`src/rtl/fetch_sequencer.sv`:
```
// Instruction-fetch sequencer: drives PC next/freeze, the imem request handshake and the IF/ID register.
// Optional FETCH_PERF_EN macro enables the freeze-cycle counter on stall_cycles.
module fetch_sequencer #(
  parameter int unsigned INSTR_BYTES = 4
) (
  input  logic        clk,
  input  logic        reset,
  input  logic [31:0] pc,
  output logic [31:0] next_address,
  output logic        freeze,
  output logic        imem_req,
  output logic [31:0] imem_addr,
  input  logic        imem_ready,
  input  logic [31:0] imem_rdata,
  input  logic        hazard,
  input  logic        branch_taken,
  input  logic [31:0] branch_address,
  output logic        if_valid,
  output logic [31:0] if_instr,
  output logic [31:0] if_pc,
  output logic [31:0] stall_cycles
);

  typedef enum logic {REQ, HOLD} state_t;

  state_t      state;
  logic        redir_pend;
  logic [31:0] redir_addr;
  logic [31:0] buf_instr;
  logic [31:0] buf_pc;
  logic [31:0] seq_address;

  assign seq_address = pc + 32'(INSTR_BYTES);
  assign imem_addr   = pc;
  assign imem_req    = (state == REQ);

  // PC steering; anything not explicitly advancing keeps the PC frozen.
  always_comb begin
    freeze       = 1'b1;
    next_address = pc;
    if (!reset) begin
      case (state)
        REQ: begin
          if (imem_ready) begin
            if (branch_taken) begin
              freeze       = 1'b0;
              next_address = branch_address;
            end else if (redir_pend) begin
              freeze       = 1'b0;
              next_address = redir_addr;
            end else if (!hazard) begin
              freeze       = 1'b0;
              next_address = seq_address;
            end
          end
        end
        HOLD: begin
          if (branch_taken) begin
            freeze       = 1'b0;
            next_address = branch_address;
          end else if (!hazard) begin
            freeze       = 1'b0;
            next_address = seq_address;
          end
        end
        default: ;
      endcase
    end
  end

  always_ff @(posedge clk or posedge reset) begin
    if (reset) begin
      state      <= REQ;
      redir_pend <= 1'b0;
      redir_addr <= '0;
      buf_instr  <= '0;
      buf_pc     <= '0;
      if_valid   <= 1'b0;
      if_instr   <= '0;
      if_pc      <= '0;
    end else begin
      // A redirect always empties IF/ID, even if ID is stalled.
      if (branch_taken)
        if_valid <= 1'b0;
      case (state)
        REQ: begin
          if (!imem_ready) begin
            // Request stays up; remember the newest target until the response returns.
            if (branch_taken) begin
              redir_pend <= 1'b1;
              redir_addr <= branch_address;
            end
          end else if (branch_taken || redir_pend) begin
            redir_pend <= 1'b0;
          end else if (!hazard) begin
            if_valid <= 1'b1;
            if_instr <= imem_rdata;
            if_pc    <= pc;
          end else begin
            buf_instr <= imem_rdata;
            buf_pc    <= pc;
            state     <= HOLD;
          end
        end
        HOLD: begin
          if (branch_taken) begin
            buf_instr <= '0;
            buf_pc    <= '0;
            state     <= REQ;
          end else if (!hazard) begin
            if_valid <= 1'b1;
            if_instr <= buf_instr;
            if_pc    <= buf_pc;
            state    <= REQ;
          end
        end
        default: state <= REQ;
      endcase
    end
  end

`ifdef FETCH_PERF_EN
  logic [31:0] stall_count;

  always_ff @(posedge clk or posedge reset) begin
    if (reset)
      stall_count <= '0;
    else if (freeze)
      stall_count <= stall_count + 32'd1;
  end

  assign stall_cycles = stall_count;
`else
  assign stall_cycles = 32'd0;
`endif

endmodule

```
`config.mk`:
```
export PLATFORM = ihp-sg13g2
export DESIGN_NAME = fetch_sequencer
export DESIGN_NICKNAME = d
export VERILOG_FILES = /design/src/rtl/fetch_sequencer.sv
export SDC_FILE = /design/constraint.sdc
export NUM_CORES = 1
export LEC_CHECK = 0
export ABC_AREA = 1
export BUFFER_PORTS_ARGS = -buffer_cell sg13g2_buf_2
export CAP_MARGIN = 10
export CORE_ASPECT_RATIO = 1.75
export CORE_UTILIZATION = 30
export DETAILED_ROUTE_END_ITERATION = 8
export HOLD_SLACK_MARGIN = 0.03
export SLEW_MARGIN = 10
export SYNTH_ARGS = -nofsm -noshare
export SYNTH_HDL_FRONTEND = slang
export SYNTH_SLANG_ARGS = --single-unit
```
`constraint.sdc`:
```
create_clock -name clk -period 5.52 [get_ports clk]
set_input_delay 1.104 -clock clk [delete_from_list [all_inputs] [get_ports clk]]
set_output_delay 1.104 -clock clk [all_outputs]
set_load 0.1 [all_outputs]
```
==> reports/results.ini, run 1 <==
[status]
status = finished with violations
violations = fanout limit

[timing]
setup_viol = 0
slew_viol_final = 0
finalHoldViolations = 0
tns_ps = 0
fmax_mhz = 244.9
drv_fanout = 1
skew_ps = 15.05
fin_crit_ps = 4083
final.hold.worst_slack_ps = 284.9
worst_pin_slew_ps = 599.9
rsz0062_at_grt = false
period_share = 0.7396
slew_headroom = 0.7608

[setup_path]
arrival_ps = 2980
cpLargestDelayFamily = simple AND/OR/NAND/NOR gates
critPathKind = in -> out
crit_path_start_kind = input port
critPathCaptureType = primary output
critPathMaxStageDelay_ps = 360
critPathSlowestCell = nor3_1
r2r-start = state$_DFF_PP0_
cp-startpoint = pc[16]
crit_fanout = 5
crit_buf_inv = 3
path_cells = buf_2 -> inv_1 -> nor3_1 -> nand2b_1 -> nor4_1 -> nand3_1 -> xnor2_1 -> o21ai_1 -> nand4_1 -> o21ai_1 -> buf_2
crit_required_ps = 4420

[synth]
synth_top_area_cell = dfrbpq_1
netlist_instances = 1070
yosysMostFrequentCell = nand2_1
synth_comb_area_leader = simple AND/OR/NAND/NOR gates
synth_ff_type = dfrbpq_1
ys_seq_area_frac = 0.4962
yosys.area_share.simple = 0.1725
ys_types = 28
syn_area_um2 = 16090
synth.avg_cell_area_um2 = 15.04
ys_top_cells_by_area = dfrbpq_1 50%, nand2_1 9.8%, o21ai_1 9.0%
synth_top_area_frac = 0.4962
yosysWarnings = 1
synth_compound_area_frac = 0.1663
synth_common_cells = 218 x nand2_1, 163 x dfrbpq_1, 159 x o21ai_1
yosys_register_bits = 163
synthMuxAreaShare = 0.06765
synth_xor_area_frac = 0.01443

[cells_and_area]
fin_util = 0.3886
fillers = 3348
syn_to_final_growth_pct = 27.59
nNetsFinal = 1469
antenna_cells = 0
drive_above_1_share = 0.2177

[floorplan]
die_h_um = 341.4
die_w_um = 210.1
fp.coreArea_um2 = 52840
start_util = 0.3046
n_tap_cell = 0
rows = 80
die_area_um2 = 71720
num_io_pins = 264

[clocking]
cts.sinks = 163
cts-buffers-inserted = 49
cts_setup_buffers = 0
clockRootBuffer = buf_16
clockBufferDepth = 3
cts_resized = 0
clk_pin_slew_worst_paths_ps = 20
clkLatencyLatePin_ps = 300
cts_tree = done
ctsHoldBuffers = 0
ctsHtreeMaxLevel = 5

[detailed_routing]
routed_wl_um = 42090
wl_per_cell_um = 30.74
dr.pass1.iters = 4
ant_nets = 0
drc = 0
vias = 8403
drt_iter0_markers = 470
viasPerCell = 6.138

[global_route]
grt_pass1_wl_um = 62660
first_global_vias = 8503
antenna_found_initial = 0
grt_use_total = 0.07818
grt_max_degree = 17
grt_remaining_overflow = 0

[min_path]
hold_class = reg -> reg
worstHoldStart = buf_pc[25]$_DFFE_PP0P_

[placed_design]
gp_congestion = 0.5616
dp_hpwl_um = 34340
io_buffers = 231

[power]
leakagePower_nw = 2149
p_per_area_nw_per_um2 = 242.5
finalPower_w = 0.004980
vdd_drop_max_mv = 3.182

[job]
drv_cap = 0

registers in the layout (all words and copies together) (netlist names):
| register | count |
|---|---|
| buf_instr | 32 |
| buf_pc | 32 |
| if_instr | 32 |
| if_pc | 32 |
| if_valid | 1 |
| redir_addr | 32 |
| redir_pend | 1 |
| state | 1 |
cells by family after synthesis:
logic type                count (synthesis)
AOI/OAI and AO/OA                       279
muxes                                    60
buffers and inverters                   197
DFF                                     163
xor gates and xnor gates                 16
other                                     1
and+or+nand+nor                         354
routing by layer:
metal / GRT usage / wire length (um) / vias up
Metal5: 0 / 20 / -
Metal4: 0.002830 / 2088 / 5
Metal3: 0.1202 / 18670 / 284
Metal2: 0.1985 / 21300 / 3894
Metal1: - / - / 4220
per-stage QoR:
step | worst slack (ps) | instance area, um^2 | cells
global placement | 1312 | 18290 | 1317
CTS | 1293 | 20530 | 1369
floorplan | 847.1 | 16320 | 1101
detailed placement | 1302 | 18290 | 1317
finish | 1437 | 20530 | 1369
global route | 1163 | 20530 | 1369
worst min-delay path, stage by stage, from the launching register on:
cell,delay [ps]
dfrbpq_1,170
nand2_1,40
o21ai_1,40
power breakdown:
| group | internal [W] | total (W) | switching (W) |
|---|---|---|---|
| Combinational | 0.000259 | 0.00116 | 0.000904 |
| Sequential | 0.00196 | 0.00205 | 0.0000908 |
| Clock | 0.00129 | 0.00176 | 0.000474 |
cell type report:
cell class	instances	area, um^2	area share
repair buffers	346	2932	0.1428
multi-input cells	709	6775	0.3299
clock inverters	3	16.33	0.0007953
clock buffers	49	2223	0.1082
flip-flops and latches	163	7985	0.3889
tie cells	32	232.2	0.01131
inverters	67	370.1	0.01803
cells in the final DEF (no fill, tap or decap):
cell type / instances
tielo: 32
buf_16: 49
a21oi_2: 2
nand2b_1: 4
nand3_1: 13
inv_1: 69
nor3_2: 3
inv_4: 1
buf_2: 232
nor3_1: 4
dfrbpq_1: 163
a22oi_1: 28
nor2_2: 4
a21oi_1: 73
nand2_1: 218
buf_1: 114
o21ai_1: 159
mux2_1: 60
xor2_1: 1
a21o_1: 4
nor2_1: 58
and2_1: 30
nand4_1: 9
or2_1: 1
nand3b_1: 1
nand2_2: 7
nor4_1: 2
a221oi_1: 13
xnor2_1: 15
final timing paths:
check / end / cells past startpoint / slack (ps)
setup / recovery: next_address[28] / 11 / 1440
setup reg to reg: buf_pc[26]$_DFFE_PP0P_ / 11 / 2910
max in group asynchronous: buf_instr[23]$_DFFE_PP0P_ / 8 / 2920
hold reg to reg: buf_pc[25]$_DFFE_PP0P_ / 2 / 280
hold / removal: buf_pc[25]$_DFFE_PP0P_ / 2 / 280
min in group asynchronous: buf_pc[17]$_DFFE_PP0P_ / 2 / 1240
Note: power is estimated with default switching activity, not from simulation.
==> run 2, diff against run 1 <==
==> constraint.sdc (replaced) <==
create_clock -name clk -period 3.9 [get_ports clk]
set_input_delay 0.78 -clock clk [delete_from_list [all_inputs] [get_ports clk]]
set_output_delay 0.78 -clock clk [all_outputs]
set_load 0.1 [all_outputs]
==> run 2 against run 1 <==
  * The run still ends with fanout limit unresolved
  * Final area increased by 0.41%
  * Utilization rose by 0.16 points
  * Global-route usage up 0.20 points
  * Critical path depth up 1
  * Final cell count up 0.80%
  * Clock power increased by 41%
  * Count of clock-buffer cells in the layout unchanged
  * Sequential share of layout area down 0.16 points
  * Worst setup slack lost 1100 ps
  * Total power increased by 42%
==> reports/results.ini, run 2 (synthesized netlist as in run 1, its figures left out) <==
[clocking]
cts.sinks = 163  ; unchanged
cts_setup_buffers = 0  ; unchanged
clockBufferDepth = 3  ; unchanged
clk_pin_slew_worst_paths_ps = 20  ; about the same
cts-buffers-inserted = 49  ; unchanged
ctsHtreeMaxLevel = 5  ; unchanged
cts_resized = 0  ; unchanged
clkLatencyLatePin_ps = 300  ; about the same
cts_tree = done  ; unchanged
clockRootBuffer = buf_16  ; unchanged
ctsHoldBuffers = 0  ; unchanged

[timing]
fmax_mhz = 281.6
rsz0062_at_grt = false  ; unchanged
finalHoldViolations = 0  ; unchanged
slew_viol_final = 0  ; unchanged
period_share = 0.9105
drv_fanout = 1  ; unchanged
final.hold.worst_slack_ps = 286.1  ; was 284.9 ps
tns_ps = 0  ; unchanged
skew_ps = 16.85  ; was 15.05 ps
setup_viol = 0  ; unchanged
slew_headroom = 0.7409  ; was 0.7608
setup_ws_ps = 348.9  ; was 1437 ps
worst_pin_slew_ps = 649.7  ; was 599.9 ps
fin_crit_ps = 3551

[placed_design]
gp_congestion = 0.5592  ; was 0.5616
pre_cts_ws_ps = 388.0  ; was 1302 ps
io_buffers = 231  ; unchanged
dp_hpwl_um = 35100  ; was 34340 um

[cells_and_area]
fillers = 3390  ; was 3348
nNetsFinal = 1480  ; was 1469
syn_to_final_growth_pct = 28.12  ; was 27.59%
antenna_cells = 0  ; unchanged
final_common_cell = buf_2  ; unchanged
drive_above_1_share = 0.2181  ; was 0.2177
layout_common_cells = 235 x buf_2, 218 x nand2_1, 163 x dfrbpq_1  ; was 232 x buf_2, 218 x nand2_1, 163 x dfrbpq_1

[power]
power.clock.fraction = 0.353  ; was 0.354
intPower_w = 0.004969  ; was 0.003509 W
leakagePower_nw = 2140  ; was 2149 nW
power.share.sequential = 0.412  ; was 0.413
p_switching_w = 0.002082  ; was 0.001469 W
p_per_area_nw_per_um2 = 342.0  ; was 242.5 nW/um^2
vdd_drop_max_mv = 3.542  ; was 3.182 mV
combPwrFrac = 0.235  ; was 0.234
p_sw_frac = 0.2952  ; was 0.2950
finalPower_w = 0.007053  ; was 0.004980 W

[setup_path]
crit_required_ps = 3120  ; was 4420 ps
cp-endpoint = next_address[31]  ; was next_address[28]
critPathCaptureType = primary output  ; unchanged
crit_path_start_kind = input port  ; unchanged
critPathSlowestCell = nor4_1  ; was nor3_1
crit_fanout = 5  ; unchanged
rrSetupSlack_ps = 1620  ; was 2910 ps
crit_buf_inv = 3  ; unchanged
crit_cells = 12  ; was 11
critPathKind = in -> out  ; unchanged
cpLargestDelayFamily = simple AND/OR/NAND/NOR gates  ; unchanged
critPathMaxStageDelay_ps = 420  ; was 360 ps
worstRegToRegCells = 9  ; was 11
r2r-start = state$_DFF_PP0_  ; unchanged
arrival_ps = 2770  ; was 2980 ps
rr_endpoint = if_instr[2]$_DFFE_PP0P_  ; was buf_pc[26]$_DFFE_PP0P_
cp-startpoint = pc[16]  ; unchanged
path_cells = buf_2 -> inv_1 -> nor3_1 -> nand2b_1 -> nor4_1 -> and2_1 -> a21o_1 -> nand2_1 -> a21oi_1 -> nand2_1 -> a21oi_1 -> buf_2  ; was buf_2 -> inv_1 -> nor3_1 -> nand2b_1 -> nor4_1 -> nand3_1 -> xnor2_1 -> o21ai_1 -> nand4_1 -> o21ai_1 -> buf_2

[detailed_routing]
wl_per_cell_um = 31.18  ; was 30.74 um
dr.pass1.iters = 5  ; was 4
vias = 8447  ; was 8403
ant_nets = 0  ; unchanged
viasPerCell = 6.121  ; was 6.138
routed_wl_um = 43020  ; was 42090 um
drt_iter0_markers = 586  ; was 470
drc = 0  ; unchanged

[floorplan]
fp.coreArea_um2 = 52840  ; unchanged
start_util = 0.3046  ; unchanged
die_w_um = 210.1  ; unchanged
rows = 80  ; unchanged
n_tap_cell = 0  ; unchanged
num_io_pins = 264  ; unchanged
die_h_um = 341.4  ; unchanged
die_area_um2 = 71720  ; unchanged

[global_route]
first_global_vias = 8633  ; was 8503
grt_max_degree = 17  ; unchanged
grt_remaining_overflow = 0  ; unchanged
antenna_found_initial = 0  ; unchanged
grt_pass1_wl_um = 63940  ; was 62660 um
grt_use_total = 0.08018  ; was 0.07818

[min_path]
hold_class = reg -> reg  ; unchanged

[status]
status = finished with violations  ; unchanged
violations = fanout limit  ; unchanged

[job]
drv_cap = 0  ; unchanged

[run 2: how the worst min path moves through the flow]
stage / end / depth (start not counted) / from
6_report: buf_pc[15]$_DFFE_PP0P_ / 2 / buf_pc[15]$_DFFE_PP0P_
5_1_grt: buf_pc[15]$_DFFE_PP0P_ / 2 / buf_pc[15]$_DFFE_PP0P_
4_1_cts: buf_instr[15]$_DFFE_PP0P_ / 2 / buf_instr[15]$_DFFE_PP0P_
3_5_place_dp: buf_instr[15]$_DFFE_PP0P_ / 2 / buf_instr[15]$_DFFE_PP0P_
3_3_place_gp: buf_instr[16]$_DFFE_PP0P_ / 2 / buf_instr[16]$_DFFE_PP0P_
2_1_floorplan: buf_instr[0]$_DFFE_PP0P_ / 2 / buf_instr[0]$_DFFE_PP0P_
[run 2: final cells by class]
class / instances / area, um^2 / area share
Sequential cell: 163 / 7985 / 0.3873
Multi-Input combinational cell: 709 / 6775 / 0.3286
Timing Repair Buffer: 357 / 3017 / 0.1463
Clock buffer: 49 / 2223 / 0.1078
Inverter: 67 / 370.1 / 0.01795
Tie cell: 32 / 232.2 / 0.01126
Clock inverter: 3 / 16.33 / 0.0007920
[run 2: power by group through the flow]
stage	sequential, W	clock (W)	combinational, W
final	0.00291	0.00249	0.00165
after global routing	0.00295	0.00259	0.00175
after CTS	0.00292	0.00251	0.00167
after detailed placement	0.00293	0	0.00166
after global placement	0.00292	0	0.00165
after floorplan	0.00356	0	0.000624
[run 2: through the flow]
stage | instances | area (um^2) | util
3_5_place_dp | 1328 | 18380 | 0.3479
3_3_place_gp | 1328 | 18380 | 0.3479
5_1_grt | 1380 | 20620 | 0.3902
2_1_floorplan | 1101 | 16330 | -
4_1_cts | 1380 | 20620 | 0.3902
6_report | 1380 | 20620 | 0.3902
[run 2: layer usage]
layer   GRT usage  vias up  wire, um
Metal1          -     4244         -
Metal2     0.2016     3940     21990
Metal3     0.1252      261     19160
Metal4   0.002276        2      1859
Metal5          0        -        11
[run 2: worst min-delay path, cell delays in order (launching register included)]
cell and delay [ps]:
dfrbpq_1 170, nand2_1 40, o21ai_1 40
==> run 3, diff against run 2 <==
--- a/config.mk
+++ b/config.mk
@@ -12,7 +12,9 @@
 export CORE_UTILIZATION = 30
 export DETAILED_ROUTE_END_ITERATION = 8
 export HOLD_SLACK_MARGIN = 0.03
+export REMOVE_ABC_BUFFERS = 1
 export SLEW_MARGIN = 10
 export SYNTH_ARGS = -nofsm -noshare
 export SYNTH_HDL_FRONTEND = slang
 export SYNTH_SLANG_ARGS = --single-unit
+export TNS_END_PERCENT = 100
==> run 3 against run 2 <==
  * The run still ends with fanout limit unresolved
  * Fmax grew 3.9%
  * First-iteration DRC count shrank 4.6%
  * Via count grew 0.86%
  * Worst hold slack is essentially flat
  * Final cell count grew 0.29%
  * Combinational power is essentially flat
  * Clock power is essentially flat
  * Sequential share of layout area shrank 0.12 points
  * Wire length grew 2.7%
  * Count of clock-buffer cells in the layout is the same
  * Global-route usage grew 0.18 points
  * Sequential power is essentially flat
  * Critical path type unchanged
  * Largest power group unchanged
==> reports/results.ini, run 3 (synthesized netlist as in run 1, its figures left out) <==
[status]
status = finished with violations  ; unchanged
violations = fanout limit  ; unchanged

[timing]
worst_pin_slew_ps = 682.2  ; was 649.7 ps
setup_viol = 0  ; unchanged
fin_crit_ps = 3419  ; was 3551 ps
fmax_mhz = 292.5  ; was 281.6 MHz
skew_ps = 14.74  ; was 16.85 ps
finalHoldViolations = 0  ; unchanged
drv_fanout = 1  ; unchanged
slew_viol_final = 0  ; unchanged
period_share = 0.8767  ; was 0.9105
slew_headroom = 0.7279  ; was 0.7409
rsz0062_at_grt = false  ; unchanged

[detailed_routing]
dr_wl_metal4_um = 2525  ; was 1859 um
vias = 8520  ; was 8447
wl_metal3_um = 18220  ; was 19160 um
drt_iter0_markers = 559  ; was 586
viasPerCell = 6.156  ; was 6.121
wl_per_cell_um = 31.94  ; was 31.18 um
ant_nets = 0  ; unchanged
routed_wl_um = 44210  ; was 43020 um
drt-metal2-wl_um = 23450  ; was 21990 um
dr.pass1.iters = 5  ; unchanged
drc = 0  ; unchanged

[clocking]
cts.sinks = 163  ; unchanged
cts-buffers-inserted = 49  ; unchanged
clkLatencyLatePin_ps = 300  ; about the same
cts_tree = done  ; unchanged
clockBufferDepth = 3  ; unchanged
ctsHoldBuffers = 0  ; unchanged
clk_pin_slew_worst_paths_ps = 20  ; about the same
clockRootBuffer = buf_16  ; unchanged
cts_setup_buffers = 0  ; unchanged
ctsHtreeMaxLevel = 5  ; unchanged
cts_resized = 0  ; unchanged

[placed_design]
placed_cell_area_um2 = 18440  ; was 18380 um^2
io_buffers = 231  ; unchanged
gp_congestion = 0.6025  ; was 0.5592
dp_hpwl_um = 35670  ; was 35100 um

[min_path]
hold_class = reg -> reg  ; unchanged
worstHoldStart = buf_instr[3]$_DFFE_PP0P_  ; was buf_pc[15]$_DFFE_PP0P_

[global_route]
first_global_vias = 8552  ; was 8633
grt_max_degree = 17  ; unchanged
grt_use_total = 0.08194  ; was 0.08018
grt_pass1_wl_um = 64570  ; was 63940 um
grt_remaining_overflow = 0  ; unchanged
antenna_found_initial = 0  ; unchanged

[setup_path]
path_common_cell = nand2_2
crit_required_ps = 3120  ; about the same
cp-startpoint = pc[2]  ; was pc[16]
critPathKind = in -> out  ; unchanged
crit_path_start_kind = input port  ; unchanged
path_cells = buf_2 -> nand2_1 -> nor2_2 -> nand3_1 -> nor3_2 -> nand4_1 -> nor3_2 -> nand3_1 -> nand2_2 -> nand2_2 -> nand2_2 -> a21oi_2 -> buf_2  ; was buf_2 -> inv_1 -> nor3_1 -> nand2b_1 -> nor4_1 -> and2_1 -> a21o_1 -> nand2_1 -> a21oi_1 -> nand2_1 -> a21oi_1 -> buf_2
critPathCaptureType = primary output  ; unchanged
crit_fanout = 5  ; unchanged
r2r-start = state$_DFF_PP0_  ; unchanged
critPathSlowestCell = nand4_1  ; was nor4_1
arrival_ps = 2640  ; was 2770 ps
critPathMaxStageDelay_ps = 340  ; was 420 ps

[cells_and_area]
antenna_cells = 0  ; unchanged
final_common_cell = buf_2  ; unchanged
drive_above_1_share = 0.2189  ; was 0.2181
stdcell_area_um2 = 20680  ; was 20620 um^2
layout_common_cells = 235 x buf_2, 218 x nand2_1, 163 x dfrbpq_1  ; unchanged
nNetsFinal = 1484  ; was 1480
syn_to_final_growth_pct = 28.50  ; was 28.12%

[job]
drv_cap = 0  ; unchanged

[power]
finalPower_w = 0.007051  ; was 0.007053 W
vdd_drop_max_mv = 2.909  ; was 3.542 mV
leakagePower_nw = 2147  ; was 2140 nW
p_per_area_nw_per_um2 = 341.0  ; was 342.0 nW/um^2

[floorplan]
rows = 80  ; unchanged
num_io_pins = 264  ; unchanged
die_w_um = 210.1  ; unchanged
die_h_um = 341.4  ; unchanged
n_tap_cell = 0  ; unchanged
die_area_um2 = 71720  ; unchanged
fp.coreArea_um2 = 52840  ; unchanged
start_util = 0.3046  ; unchanged

==> run 3: changes by cell type in the layout (fill, tap and decap cells not counted), sizes merged <==
| cell | change |
|---|---|
| buf | +4 |
==> run 3: cell type report <==
cell class	count	area [um^2]
inverter	67	370.1
clock inverter	3	16.33
sequential	163	7985
multi-input combinational	709	6775
tie	32	232.2
fill	3313	32150
clock buffer	49	2223
timing repair buffer	361	3079
==> run 3: critical path: cells and delay by family <==
kind	cells	cell delay, ps
simple gates	10	1520
buf+inv	2	280
compound gates	1	50
==> run 3: per-layer routing <==
| layer | part of all wire | GRT usage |
|---|---|---|
| Metal2 | 0.53 | 0.2143 |
| Metal5 | 0.00018 | 0 |
| Metal3 | 0.41 | 0.1181 |
| Metal4 | 0.057 | 0.006829 |
==> run 3: final timing paths <==
path,endpoint,slack (ps),depth (start not counted)
max in group asynchronous,if_instr[4]$_DFFE_PP0P_,1540,8
hold reg to reg,buf_instr[3]$_DFFE_PP0P_,290,2
setup reg to reg,if_instr[15]$_DFFE_PP0P_,1500,9
min in group asynchronous,redir_addr[25]$_DFFE_PP0P_,1120,3
setup / recovery,next_address[29],480,13
hold / removal,buf_instr[3]$_DFFE_PP0P_,290,2
==> run 3: metrics by stage <==
stage | util | cells | TNS (ps) | hold WS [ps] | setup WS [ps]
final | 0.3914 | 1384 | 0 | 285.7 | 480.7
after CTS | 0.3914 | 1384 | 0 | 288.4 | 478.1
after global routing | 0.3914 | 1384 | 0 | 300.0 | 313.2
after global placement | 0.3490 | 1332 | 0 | 277.6 | 566.4
after detailed placement | 0.3490 | 1332 | 0 | 281.2 | 481.4
after floorplan | - | 971 | -159660 | 267.7 | -1850
==> run 3: power by group <==
part	switching (W)	internal, W	total [W]
Combinational	0.00128	0.000372	0.00165
Sequential	0.000125	0.00278	0.00290
Clock	0.000671	0.00182	0.00249
Total	0.00208	0.00497	0.00705
